`config.mk`:
```
export PLATFORM = ihp-sg13g2
export DESIGN_NAME = pipelined_adder
export DESIGN_NICKNAME = d
export VERILOG_FILES = /design/src/rtl/pipelined_adder.sv
export SDC_FILE = /design/constraint.sdc
export NUM_CORES = 1
export LEC_CHECK = 0
export ABC_AREA = 1
export BUFFER_PORTS_ARGS = -buffer_cell sg13g2_buf_2
export CAP_MARGIN = 5
export CORE_MARGIN = 20
export CORE_UTILIZATION = 61
export DETAILED_ROUTE_END_ITERATION = 10
export GPL_TIMING_DRIVEN = 1
export PLACE_DENSITY = 0.95
export SYNTH_ARGS = -nofsm -noshare
export SYNTH_HDL_FRONTEND = slang
export SYNTH_SLANG_ARGS = --single-unit
```
`constraint.sdc`:
```
create_clock -name clk -period 1.6 [get_ports clk]
set_input_delay 0.08 -clock clk [delete_from_list [all_inputs] [get_ports clk]]
set_output_delay 0.08 -clock clk [all_outputs]
set_load 0.02 [all_outputs]
```
`src/rtl/pipelined_adder.sv`:
```
// Pipelined add/subtract unit: WIDTH-bit operands resolved CHUNK bits per stage,
// valid/ready on both sides with a single global advance enable.
module pipelined_adder #(
  parameter int WIDTH = 16,
  parameter int CHUNK = 4
) (
  input  logic             clk,
  input  logic             rst_n,
  input  logic             in_valid,
  output logic             in_ready,
  input  logic [WIDTH-1:0] a,
  input  logic [WIDTH-1:0] b,
  input  logic             cin,
  input  logic             sub,
  output logic             out_valid,
  input  logic             out_ready,
  output logic [WIDTH-1:0] sum,
  output logic             cout,
  output logic             ovf
);

  localparam int STAGES = WIDTH / CHUNK;
  localparam int MSB    = WIDTH - 1;

  // Per-stage registers: operands (a, b_eff), partial sum, carry, valid.
  logic [WIDTH-1:0] a_q [STAGES];
  logic [WIDTH-1:0] b_q [STAGES];
  logic [WIDTH-1:0] s_q [STAGES];
  logic             c_q [STAGES];
  logic             v_q [STAGES];

  logic [WIDTH-1:0] src_a [STAGES];
  logic [WIDTH-1:0] src_b [STAGES];
  logic [WIDTH-1:0] src_s [STAGES];
  logic             src_c [STAGES];
  logic             src_v [STAGES];
  logic [WIDTH-1:0] nxt_s [STAGES];
  logic             nxt_c [STAGES];
  logic [CHUNK:0]   part  [STAGES];

  logic adv;

  assign out_valid = v_q[STAGES-1];
  assign adv       = out_ready | ~out_valid;
  assign in_ready  = adv;

  // Stage 0 sees the prepared port operands; later stages see their predecessor.
  always_comb begin
    src_a[0] = a;
    src_b[0] = sub ? ~b : b;
    src_c[0] = sub ? ~cin : cin;
    src_s[0] = '0;
    src_v[0] = in_valid;
    for (int unsigned k = 1; k < STAGES; k++) begin
      src_a[k] = a_q[k-1];
      src_b[k] = b_q[k-1];
      src_c[k] = c_q[k-1];
      src_s[k] = s_q[k-1];
      src_v[k] = v_q[k-1];
    end
  end

  always_comb begin
    for (int unsigned k = 0; k < STAGES; k++) begin
      part[k]  = {1'b0, src_a[k][k*CHUNK +: CHUNK]}
               + {1'b0, src_b[k][k*CHUNK +: CHUNK]}
               + {{CHUNK{1'b0}}, src_c[k]};
      nxt_s[k] = src_s[k];
      nxt_s[k][k*CHUNK +: CHUNK] = part[k][CHUNK-1:0];
      nxt_c[k] = part[k][CHUNK];
    end
  end

  // Data only loads behind a valid beat, so outputs hold their last result across bubbles.
  always_ff @(posedge clk or negedge rst_n) begin
    if (!rst_n) begin
      for (int unsigned k = 0; k < STAGES; k++) begin
        v_q[k] <= 1'b0;
        c_q[k] <= 1'b0;
        a_q[k] <= '0;
        b_q[k] <= '0;
        s_q[k] <= '0;
      end
    end else if (adv) begin
      for (int unsigned k = 0; k < STAGES; k++) begin
        v_q[k] <= src_v[k];
        if (src_v[k]) begin
          a_q[k] <= src_a[k];
          b_q[k] <= src_b[k];
          s_q[k] <= nxt_s[k];
          c_q[k] <= nxt_c[k];
        end
      end
    end
  end

  assign sum  = s_q[STAGES-1];
  assign cout = c_q[STAGES-1];
  assign ovf  = (a_q[STAGES-1][MSB] == b_q[STAGES-1][MSB]) &&
                (s_q[STAGES-1][MSB] != a_q[STAGES-1][MSB]);

endmodule
```
After elaboration in Yosys (flattened, before gate mapping)
Cells that the tools add are included.

Register bits after elaboration: 176. Bits of input ports: 38. Output and inout bits: 20. Logic and storage cells: 41.

$add $sub $neg: 8. Equality and inequality tests: 2. Mux-type cells: 2. Bitwise operators: 4. Reductions and logical operators: 5.

Operators with widths (count): 4-bit by 4-bit adder with 5-bit output (4); 5-bit by 1-bit adder with 5-bit output (4); 16-bit 2-to-1 mux (1); 16-bit inverter (1); 2-bit AND reduction (4); 1-bit inverter (2); 1-bit == test (1); 1-bit logical AND (1); 1-bit 2-to-1 mux (1); 1-bit != test (1); 1-bit OR (1).

Logic depth before layout (Yosys ltp)
Gate-level depths: netlist of run 1.

Word-level depth: 4. Depth in mapped cells: 11. Mapped depth without buffers: 10.

Least setup slack after synthesis of run 1
Ideal clock, no wire load.

Path type: register -> register. Start: register v_q (netlist bit out_valid). End: register b_q[52] in the netlist's numbering. Setup time: 123 ps. Arrival: 892 ps. Data required time: 1477 ps. Slack: 585 ps. Stages on the path, launching flop included: 7. Path buffers: 2. Clock period less this slack: 1015 ps. Path through: dfrbpq_1 nor2b_2 inv_2 nand2_1 buf_2 buf_2 o21ai_1.

Word-level cells in the longest chain between the ends: 3.

RTL lines: from (decl) (RTL line 30) `logic v_q [STAGES];`; from (signal, indexed assignment) (RTL line 86) `v_q[k] <= src_v[k];`; 1-bit inverter (RTL line 44) `assign adv = out_ready | ~out_valid;`; 1-bit OR (RTL line 44); net in_ready (RTL line 10) `output logic in_ready,`; 2-bit AND reduction (no line); to (signal, indexed assignment) (RTL line 89) `b_q[k] <= src_b[k];`; to (decl) (RTL line 27) `logic [WIDTH-1:0] b_q [STAGES];`.

The timed path passes the listed nets, and every way through them passes these cells. A chain may end at the register's enable or synchronous reset.

Final worst setup path of run 1
Start: register a_q[52] in the netlist's numbering. End: register s_q (netlist bit nxt_s[23]).

Word-level cells in the longest chain between the ends: 2.

RTL lines: from (decl) (RTL line 26) `logic [WIDTH-1:0] a_q [STAGES];`; from (signal, indexed assignment) (RTL line 88) `a_q[k] <= src_a[k];`; 4-bit by 4-bit adder with 5-bit output (RTL line 66) `+ {1'b0, src_b[k][k*CHUNK +: CHUNK]}`; 5-bit by 1-bit adder with 5-bit output (RTL line 67) `+ {{CHUNK{1'b0}}, src_c[k]};`; to (signal, indexed assignment) (RTL line 90) `s_q[k] <= nxt_s[k];`; to (decl) (RTL line 28) `logic [WIDTH-1:0] s_q [STAGES];`.

No other way between the ends.

==> impl_metrics.ini, run 1 <==
[status]
status = finished, violations left
violations = fanout limit

[timing]
finalWorstPathRequiredPeriod_ns = 1.21
finalSetupTns_ns = 0
drv_slew = 0
drv_fanout = 1
slew_headroom_pct = 87.1
fin_ws_ns = 0.389
clock.fmax_mhz = 826
fin_skew_ns = 0.00474
rsz0062_at_grt = false
tightest_slew_ns = 0.324
hold_viol = 0
setup-violations-final = 0
min_period_over_period_pct = 75.7

[placement]
dp_hpwl_microns = 9240
gp_congestion = 0.527
io_buffer_count = 57
pre_cts_ws_ns = 0.474

[die]
dieWidth_microns = 154
ios = 58
num_tap_cells = 0
coreArea_sq_um = 12500
die_h_microns = 154
die_area_sq_um = 23700
initial_core_util_pct = 63.5
row_count = 29

[clock_tree]
worstSkewPairLatency_ns = 0.34
cts_made_buffers = 17
cts_resized = 0
cts_hold_buf = 29
cts_root_buffer = buf_4
htreeDepth = 4
cts.sinks = 98
cts_tree = built
cts_setup_buffers = 0
clkTransAtPathRegs_ns = 0.04
cts_max_path_buffers = 2

[global_routing]
grt_pass1_vias = 3148
antenna_found_initial = 0
grt_overflow = 0
grt_max_degree = 17
grt_pass1_wl_microns = 20300
grt.total_usage_pct = 7.57

[synth]
synth_commonest_cells = 98 x dfrbpq_1, 61 x nand2_1, 41 x nor2_1
netlist_area_sq_um = 7920
synth_fp_nets = 448
synth_cells = 410
synth-seq-cells = 98
yosysUniqueCellTypes = 24
syn_area_per_cell_sq_um = 19.3
post-synth-top-area-cell = dfrbpq_1
synthMostInstantiatedCell = dfrbpq_1
synth_ff_type = dfrbpq_1
yosys_warnings = 1
synth_top_area_share_pct = 60.6
synth.area.top_cells = dfrbpq_1 61%, mux2_1 7.3%, nand2_1 5.6%, xnor2_1 4.8%, a21oi_1 4.4%
seq_area_frac_synth_pct = 60.6

[pwr]
p_int_mw = 6.59
seqPwrFrac_pct = 58.8
pwr-share-comb_pct = 25.6
p_sw_share_pct = 24.4
vdd_drop_max_v = 0.00962
p_total_mw = 8.73
p_per_area_nw_per_um2 = 917
p_switching_mw = 2.13
leakagePower_nw = 266
clkPwrFrac_pct = 15.6

[finish]
diodes = 0
drive_above_1_share_pct = 16.1
fin_nets = 579
seqCellArea_sq_um = 4800
multi_input_area_sq_um = 2770
fillers = 455
syn_to_final_growth_pct = 20.2

[route]
drt_iter0_markers = 97
vias_per_cell = 5.54
routedWlPerCell_microns = 22.8
firstDrtPassIters = 4
finalWirelength_microns = 12600
drcViolationCount = 0
vias = 3062
ant_nets = 0

[critical_path]
critPathMaxFanout = 3
crit_path_max_incr_delay_ns = 0.21
path_cells = xnor2_1 > nor2_1 > o21ai_1 > o21ai_1 > nand2_1 > nand2_1 > a21oi_1 > nand2b_1 > nand2_1
cp_data_arrival_time_ns = 1.44
cp_slowest_cell = dfrbpq_1
crit_path_start_kind = register
critPathKind = register to register
crit_required_ns = 1.83
crit_top_cell = nand2_1
startpoint = a_q[52]
cp-end-kind = register
crit-reg2reg-launch = a_q[52]

[min_path]
hold_class = input port to register
hold_start = cin

[run]
maxCapViolations = 0
==> sequential cells by signal (all words and copies together), names as in the netlist <==
signal and count:
cout 1, b_q 25, out_valid 1, sum 16, c_q 3, src_v 3, a_q 25, nxt_s 24
==> power groups by stage <==
stage               Sequential [mW]  Combinational, mW  Clock [mW]
finish                         5.13               2.24        1.36
global route                   5.23               2.48        1.47
CTS                            5.15               2.24        1.38
detailed placement             5.18               2.16           0
global placement               5.13               2.06           0
floorplan                      5.16               1.51           0
==> placed cells by master, fill, tap and decap left out, drive strengths merged, types with 4 or more instances in the layout <==
cell type / netlist / final
xor2: 17 / 17
xnor2: 26 / 26
nand3: 4 / 4
a21oi: 39 / 39
dlygate4sd3: 0 / 29
nor2: 42 / 42
nand2: 67 / 67
dfrbpq: 98 / 98
o21ai: 29 / 29
inv: 31 / 45
buf: 17 / 117
mux2: 32 / 32
==> path summary, 6_finish.rpt <==
kind / slack [ns] / endpoint / cells after the start
worst max-delay path: 0.39 / nxt_s[23] / 9
worst min-delay path: 0.06 / nxt_s[32] / 4
worst max register to register: 0.39 / nxt_s[23] / 9
worst min register to register: 0.29 / nxt_s[16] / 2
max in group asynchronous: 0.71 / a_q[46] / 5
min in group asynchronous: 0.33 / a_q[58] / 2
==> kinds of logic after synthesis <==
kind of cell / count (synthesis) / share of synthesized area [%]
compound gates: 71 / 8.32
buf+inv: 48 / 4.45
xor+xnor: 43 / 7.88
mux: 32 / 7.33
flops: 98 / 60.6
simple gates: 118 / 11.4
==> final cells by class <==
cell class | instances | share of cell area (%)
Clock buffer | 17 | 4.12
Timing Repair Buffer | 129 | 13.8
Sequential cell | 98 | 50.4
Clock inverter | 14 | 0.801
Multi-Input combinational cell | 264 | 29.1
Inverter | 31 | 1.81
==> worst max-delay path: cells and delay by family, from the launching register on <==
family / cells / cell delay [ns]
AND/OR/NAND/NOR: 5 / 0.33
flip-flops: 1 / 0.21
XOR/XNOR: 1 / 0.13
AO/OA/AOI/OAI: 3 / 0.43
==> routing by layer <==
metal / wire length (microns) / share of wire, % / GRT usage, % / vias to the layer above
Metal3: 5210 / 41 / 11.0 / 64
Metal5: 0 / 0 / 0 / -
Metal1: - / - / - / 1681
Metal4: 341 / 2.7 / 0.116 / 0
Metal2: 7040 / 56 / 20.3 / 1317
==> metrics by stage <==
stage                     hold slack (ns)  instances  area (sq um)  util [%]
after CTS                          0.0414        553          9520      76.3
after global routing               0.0406        553          9520      76.3
final                              0.0587        553          9520      76.3
after detailed placement            0.258        493          8570      68.8
after global placement              0.255        493          8570      68.8
after floorplan                     0.177        410          7920         -
Power figures use the tool's default switching activity.
==> run 2, diff against run 1 <==
--- a/config.mk
+++ b/config.mk
@@ -9,10 +9,10 @@
 export BUFFER_PORTS_ARGS = -buffer_cell sg13g2_buf_2
 export CAP_MARGIN = 5
 export CORE_MARGIN = 20
-export CORE_UTILIZATION = 61
+export CORE_UTILIZATION = 52
 export DETAILED_ROUTE_END_ITERATION = 10
 export GPL_TIMING_DRIVEN = 1
-export PLACE_DENSITY = 0.95
+export PLACE_DENSITY = 0.87
 export SYNTH_ARGS = -nofsm -noshare
 export SYNTH_HDL_FRONTEND = slang
 export SYNTH_SLANG_ARGS = --single-unit
==> constraint.sdc (replaced) <==
create_clock -name clk -period 1.05 [get_ports clk]
set_input_delay 0.0525 -clock clk [delete_from_list [all_inputs] [get_ports clk]]
set_output_delay 0.0525 -clock clk [all_outputs]
set_load 0.02 [all_outputs]
==> impl_metrics.ini, run 2 (same netlist as run 1, synthesis figures left out) <==
[route]
drt-metal2-wl_microns = 7370
vias_per_cell = 5.61
ant_nets = 0
routed-wl-metal3_microns = 5580
drcViolationCount = 0
firstDrtPassIters = 4
drt_iter0_markers = 147
wl_metal4_microns = 447
vias = 3204
finalWirelength_microns = 13400
routedWlPerCell_microns = 23.5

[timing]
fin_skew_ns = 0.00467
tightest_slew_ns = 0.229
slew_headroom_pct = 90.9
whs_ns = 0.0487
clock.fmax_mhz = 967
drv_fanout = 1
rsz0062_at_grt = true
drv_slew = 0
fin_ws_ns = 0.0163
min_period_over_period_pct = 98.4
finalWorstPathRequiredPeriod_ns = 1.03
setup-violations-final = 0
hold_viol = 0

[run]
maxCapViolations = 0

[min_path]
hold-path-cell-count = 5
hold_start = out_ready
min_to = src_v[2]
hold_class = input port to register

[global_routing]
antenna_found_initial = 0
grt_max_degree = 17
grt.total_usage_pct = 7.06
grt_overflow = 0
grt_pass1_vias = 3247
grt_pass1_wl_microns = 21100

[placement]
gp_congestion = 0.517
io_buffer_count = 57
pre_cts_ws_ns = -0.0482
dp_hpwl_microns = 9800

[critical_path]
ff2ff_path_depth = 7
cp_slowest_cell = dfrbpq_2
cp-end-kind = register
path_cells = xnor2_1 > nor2_2 > o21ai_1 > o21ai_1 > buf_1 > xnor2_1 > a21oi_1
cp_num_buf_inv = 1
critPathKind = register to register
crit_path_start_kind = register
crit_required_ns = 1.26
rrSetupSlack_ns = 0.02
crit_path_max_incr_delay_ns = 0.20
path_delay_family = compound AO/OA/AOI/OAI gates
timing.rr.end = nxt_s[22]
critPathMaxFanout = 3
crit-reg2reg-launch = a_q[52]
cp_data_arrival_time_ns = 1.25

[clock_tree]
cts_max_path_buffers = 2
cts_root_buffer = buf_4
htreeDepth = 4
cts_tree = built
worstSkewPairLatency_ns = 0.34
cts_made_buffers = 17
clkTransAtPathRegs_ns = 0.04
cts.sinks = 98

[pwr]
p_switching_mw = 3.47
p_sw_share_pct = 25.1
p_int_mw = 10.3
clkPwrFrac_pct = 15.2
p_per_area_nw_per_um2 = 1400
vdd_drop_max_v = 0.0427
pwr-share-comb_pct = 28.0
seqPwrFrac_pct = 56.7
leakagePower_nw = 369

[die]
dieWidth_microns = 163
row_count = 31
ios = 58
initial_core_util_pct = 55.0
die_area_sq_um = 26700
coreArea_sq_um = 14400
die_h_microns = 163
num_tap_cells = 0

[finish]
drive_above_1_share_pct = 23.1
syn_to_final_growth_pct = 24.5
final_cell_mix = 92 x dfrbpq_1, 74 x buf_2, 52 x nand2_1
layout_commonest_cell = dfrbpq_1
fin_nets = 597
final_core_util_pct = 68.5
diodes = 0

[status]
violations = fanout limit
status = finished, violations left
## run 2: cell count changes in the layout (fill, tap and decap cells not counted), moves of 4 or more
cell / before / now
buf_2: 61 / 74
buf_8: 16 / 24
dfrbpq_1: 98 / 92
dfrbpq_2: 0 / 6
nand2_1: 61 / 52
nand2_2: 6 / 15
nor2_1: 41 / 37
nor2_2: 1 / 5
## run 2: through the flow
stage	power (mW)	cells	setup TNS [ns]	instance area [sq um]
6_report	13.8	571	0	9860
5_1_grt	14.5	571	-0.255	9860
4_1_cts	13.6	561	-0.00472	9670
3_5_place_dp	11.4	500	-0.324	8720
3_3_place_gp	11.1	500	0	8720
2_1_floorplan	10.2	410	0	7920
## run 2: how the worst max path moves through the flow
| stage | startpoint | endpoint | slack (ns) | cells after the start |
|---|---|---|---|---|
| floorplan | out_valid | b_q[52] | 0.03 | 6 |
| global placement | a_q[40] | c_q[1] | 0.04 | 10 |
| detailed placement | out_valid | nxt_s[23] | -0.05 | 6 |
| CTS | out_valid | cout | -0.005 | 7 |
| global route | a_q[52] | nxt_s[22] | -0.06 | 7 |
| finish | a_q[52] | nxt_s[22] | 0.02 | 7 |
## run 2: routing by layer
layer,track usage [%],vias to the layer above,share of wire [%]
Metal5,0,-,0
Metal1,-,1715,-
Metal2,18.6,1406,55
Metal4,0.292,0,3.3
Metal3,10.3,83,42
## run 2: power by group through the flow
stage	clock, mW	combinational (mW)	sequential, mW
after floorplan	0	2.30	7.86
after global placement	0	3.32	7.81
after detailed placement	0	3.47	7.88
after CTS	2.14	3.63	7.85
after global routing	2.28	4.27	7.96
final	2.10	3.87	7.83
## run 2: worst register-to-register path: cells and delay by family (launching register included)
family          cells  stage delay [ns]
simple gates        1             0.06
buf+inv             1             0.09
flops               1             0.20
xor+xnor            2             0.26
compound gates      3             0.31
## run 2: final cells by class
class	count	area, sq um
inverter	31	178
clock inverter	14	76.2
multi-input combinational	264	2820
timing repair buffer	147	1580
clock buffer	17	392
fill	610	4540
sequential	98	4810
## run 2: what timing repair did
action / CTS / global route
resized for setup: 9 / 28
pin swaps: 5 / 6
hold endpoints to repair: 27 / 1
endpoints found under the setup margin: 27 / 38
hold buffers: 26 / 1
setup buffers: 4 / 9
==> run 3, diff against run 2 <==
--- a/config.mk
+++ b/config.mk
@@ -13,6 +13,7 @@
 export DETAILED_ROUTE_END_ITERATION = 10
 export GPL_TIMING_DRIVEN = 1
 export PLACE_DENSITY = 0.87
+export REMOVE_ABC_BUFFERS = 1
 export SYNTH_ARGS = -nofsm -noshare
 export SYNTH_HDL_FRONTEND = slang
 export SYNTH_SLANG_ARGS = --single-unit
==> impl_metrics.ini, run 3 (same netlist as run 1, synthesis figures left out) <==
[status]
status = finished, violations left
violations = fanout limit

[timing]
drv_fanout = 1
clock.fmax_mhz = 973
slew_headroom_pct = 90.4
rsz0062_at_grt = true
setup-violations-final = 0
tightest_slew_ns = 0.240
hold_viol = 0
drv_slew = 0
finalSetupTns_ns = 0
fin_skew_ns = 0.00312
finalWorstPathRequiredPeriod_ns = 1.03
whs_ns = 0.0364
min_period_over_period_pct = 97.9

[critical_path]
rrSetupSlack_ns = 0.02
cp-end-kind = register
critPathKind = register to register
crit_path_max_incr_delay_ns = 0.20
cp_slowest_cell = dfrbpq_2
cp_data_arrival_time_ns = 1.25
crit_required_ns = 1.27
crit_path_start_kind = register
ff2ff_path_depth = 9
timing.rr.end = nxt_s[23]
crit-reg2reg-launch = a_q[52]
critPathMaxFanout = 3
path_cells = xnor2_1 > nor2_2 > o21ai_1 > o21ai_1 > nand2_1 > nand2_2 > a21oi_2 > nand2b_1 > nand2_1

[global_routing]
grt_max_degree = 17
grt_overflow = 0
grt_pass1_wl_microns = 20300
grt_pass1_vias = 3259
antenna_found_initial = 0
grt.total_usage_pct = 6.75

[finish]
diodes = 0
drive_above_1_share_pct = 21.9
fillers = 610
fin_nets = 584
syn_to_final_growth_pct = 22.1
final_cell_mix = 94 x dfrbpq_1, 76 x buf_2, 55 x nand2_1
layout_commonest_cell = dfrbpq_1

[route]
ant_nets = 0
drt_iter0_markers = 128
vias = 3145
firstDrtPassIters = 4
vias_per_cell = 5.64
finalWirelength_microns = 13000
routedWlPerCell_microns = 23.4
drcViolationCount = 0

[pwr]
leakagePower_nw = 381
clkPwrFrac_pct = 15.5
p_sw_share_pct = 25.2
pwr-share-comb_pct = 27.0
vdd_drop_max_v = 0.0194
p_per_area_nw_per_um2 = 1410
p_int_mw = 10.2
p_total_mw = 13.6
seqPwrFrac_pct = 57.5
p_switching_mw = 3.42

[die]
row_count = 31
ios = 58
dieWidth_microns = 163
initial_core_util_pct = 55.0
num_tap_cells = 0
coreArea_sq_um = 14400
die_area_sq_um = 26700
die_h_microns = 163

[placement]
dp_hpwl_microns = 9700
io_buffer_count = 57
gp_congestion = 0.509

[clock_tree]
clkTransAtPathRegs_ns = 0.04
htreeDepth = 4
cts.sinks = 98
worstSkewPairLatency_ns = 0.34
cts_made_buffers = 17
cts_tree = built
cts_root_buffer = buf_4
cts_max_path_buffers = 2

[min_path]
hold_class = input port to register
min_to = nxt_s[32]
hold-path-cell-count = 4
hold_start = cin

[run]
maxCapViolations = 0
-- run 3: area by class of cell --
type | count | area [sq um] | share of cell area [%]
clock buffer | 17 | 392 | 4.05
clock inverter | 14 | 76.2 | 0.788
inverter | 31 | 172 | 1.78
multi-input combinational | 264 | 2800 | 28.9
sequential | 98 | 4810 | 49.7
timing repair buffer | 134 | 1430 | 14.7
-- run 3: worst max-delay path by stage --
stage               startpoint        end  slack (ns)  cells after the start
global placement       b_q[40]     c_q[1]        0.06                     10
finish                 a_q[52]  nxt_s[23]        0.02                      9
global route           a_q[52]  nxt_s[23]       -0.06                      9
floorplan            out_valid  nxt_s[23]       -0.66                      6
CTS                    b_q[52]  nxt_s[23]       0.008                      9
detailed placement     a_q[52]  nxt_s[23]       -0.03                      9
-- run 3: power by group through the flow --
stage               Clock, mW  Sequential (mW)  Combinational (mW)
global route             2.27             7.92                4.03
detailed placement          0             7.86                3.42
CTS                      2.13             7.82                3.55
finish                   2.11             7.82                3.68
global placement            0             7.79                3.27
floorplan                   0             7.85                2.26
-- run 3: stage by stage --
| stage | setup slack, ns | area, sq um | utilization (%) | instances |
|---|---|---|---|---|
| 5_1_grt | -0.0646 | 9670 | 67.2 | 558 |
| 4_1_cts | 0.00824 | 9620 | 66.8 | 557 |
| 6_report | 0.0223 | 9670 | 67.2 | 558 |
| 2_1_floorplan | -0.664 | 7740 | - | 393 |
| 3_3_place_gp | 0.0551 | 8680 | 60.3 | 497 |
| 3_5_place_dp | -0.0261 | 8680 | 60.3 | 497 |
-- run 3: layer usage --
layer   routed length (microns)  up-vias  global-route usage, %
Metal5                        0        -                      0
Metal4                      307        0                  0.240
Metal3                     4800       55                   9.05
Metal2                     7930     1399                   18.9
Metal1                        -     1691                      -
-- run 3: timing repair --
item / in CTS / in global routing
resized for setup: 4 / 12
setup buffers: 2 / 1
endpoints found under the hold margin: 30 / 0
endpoints found under the setup margin: 5 / 20
pin swaps: 3 / 4
hold buffers: 27 / 0
-- run 3: worst max-delay path, delay by kind of cell, from the launching register on --
kind,cells,cell delay [ns]
compound gates,3,0.30
simple gates,5,0.28
xor+xnor,1,0.14
flops,1,0.20
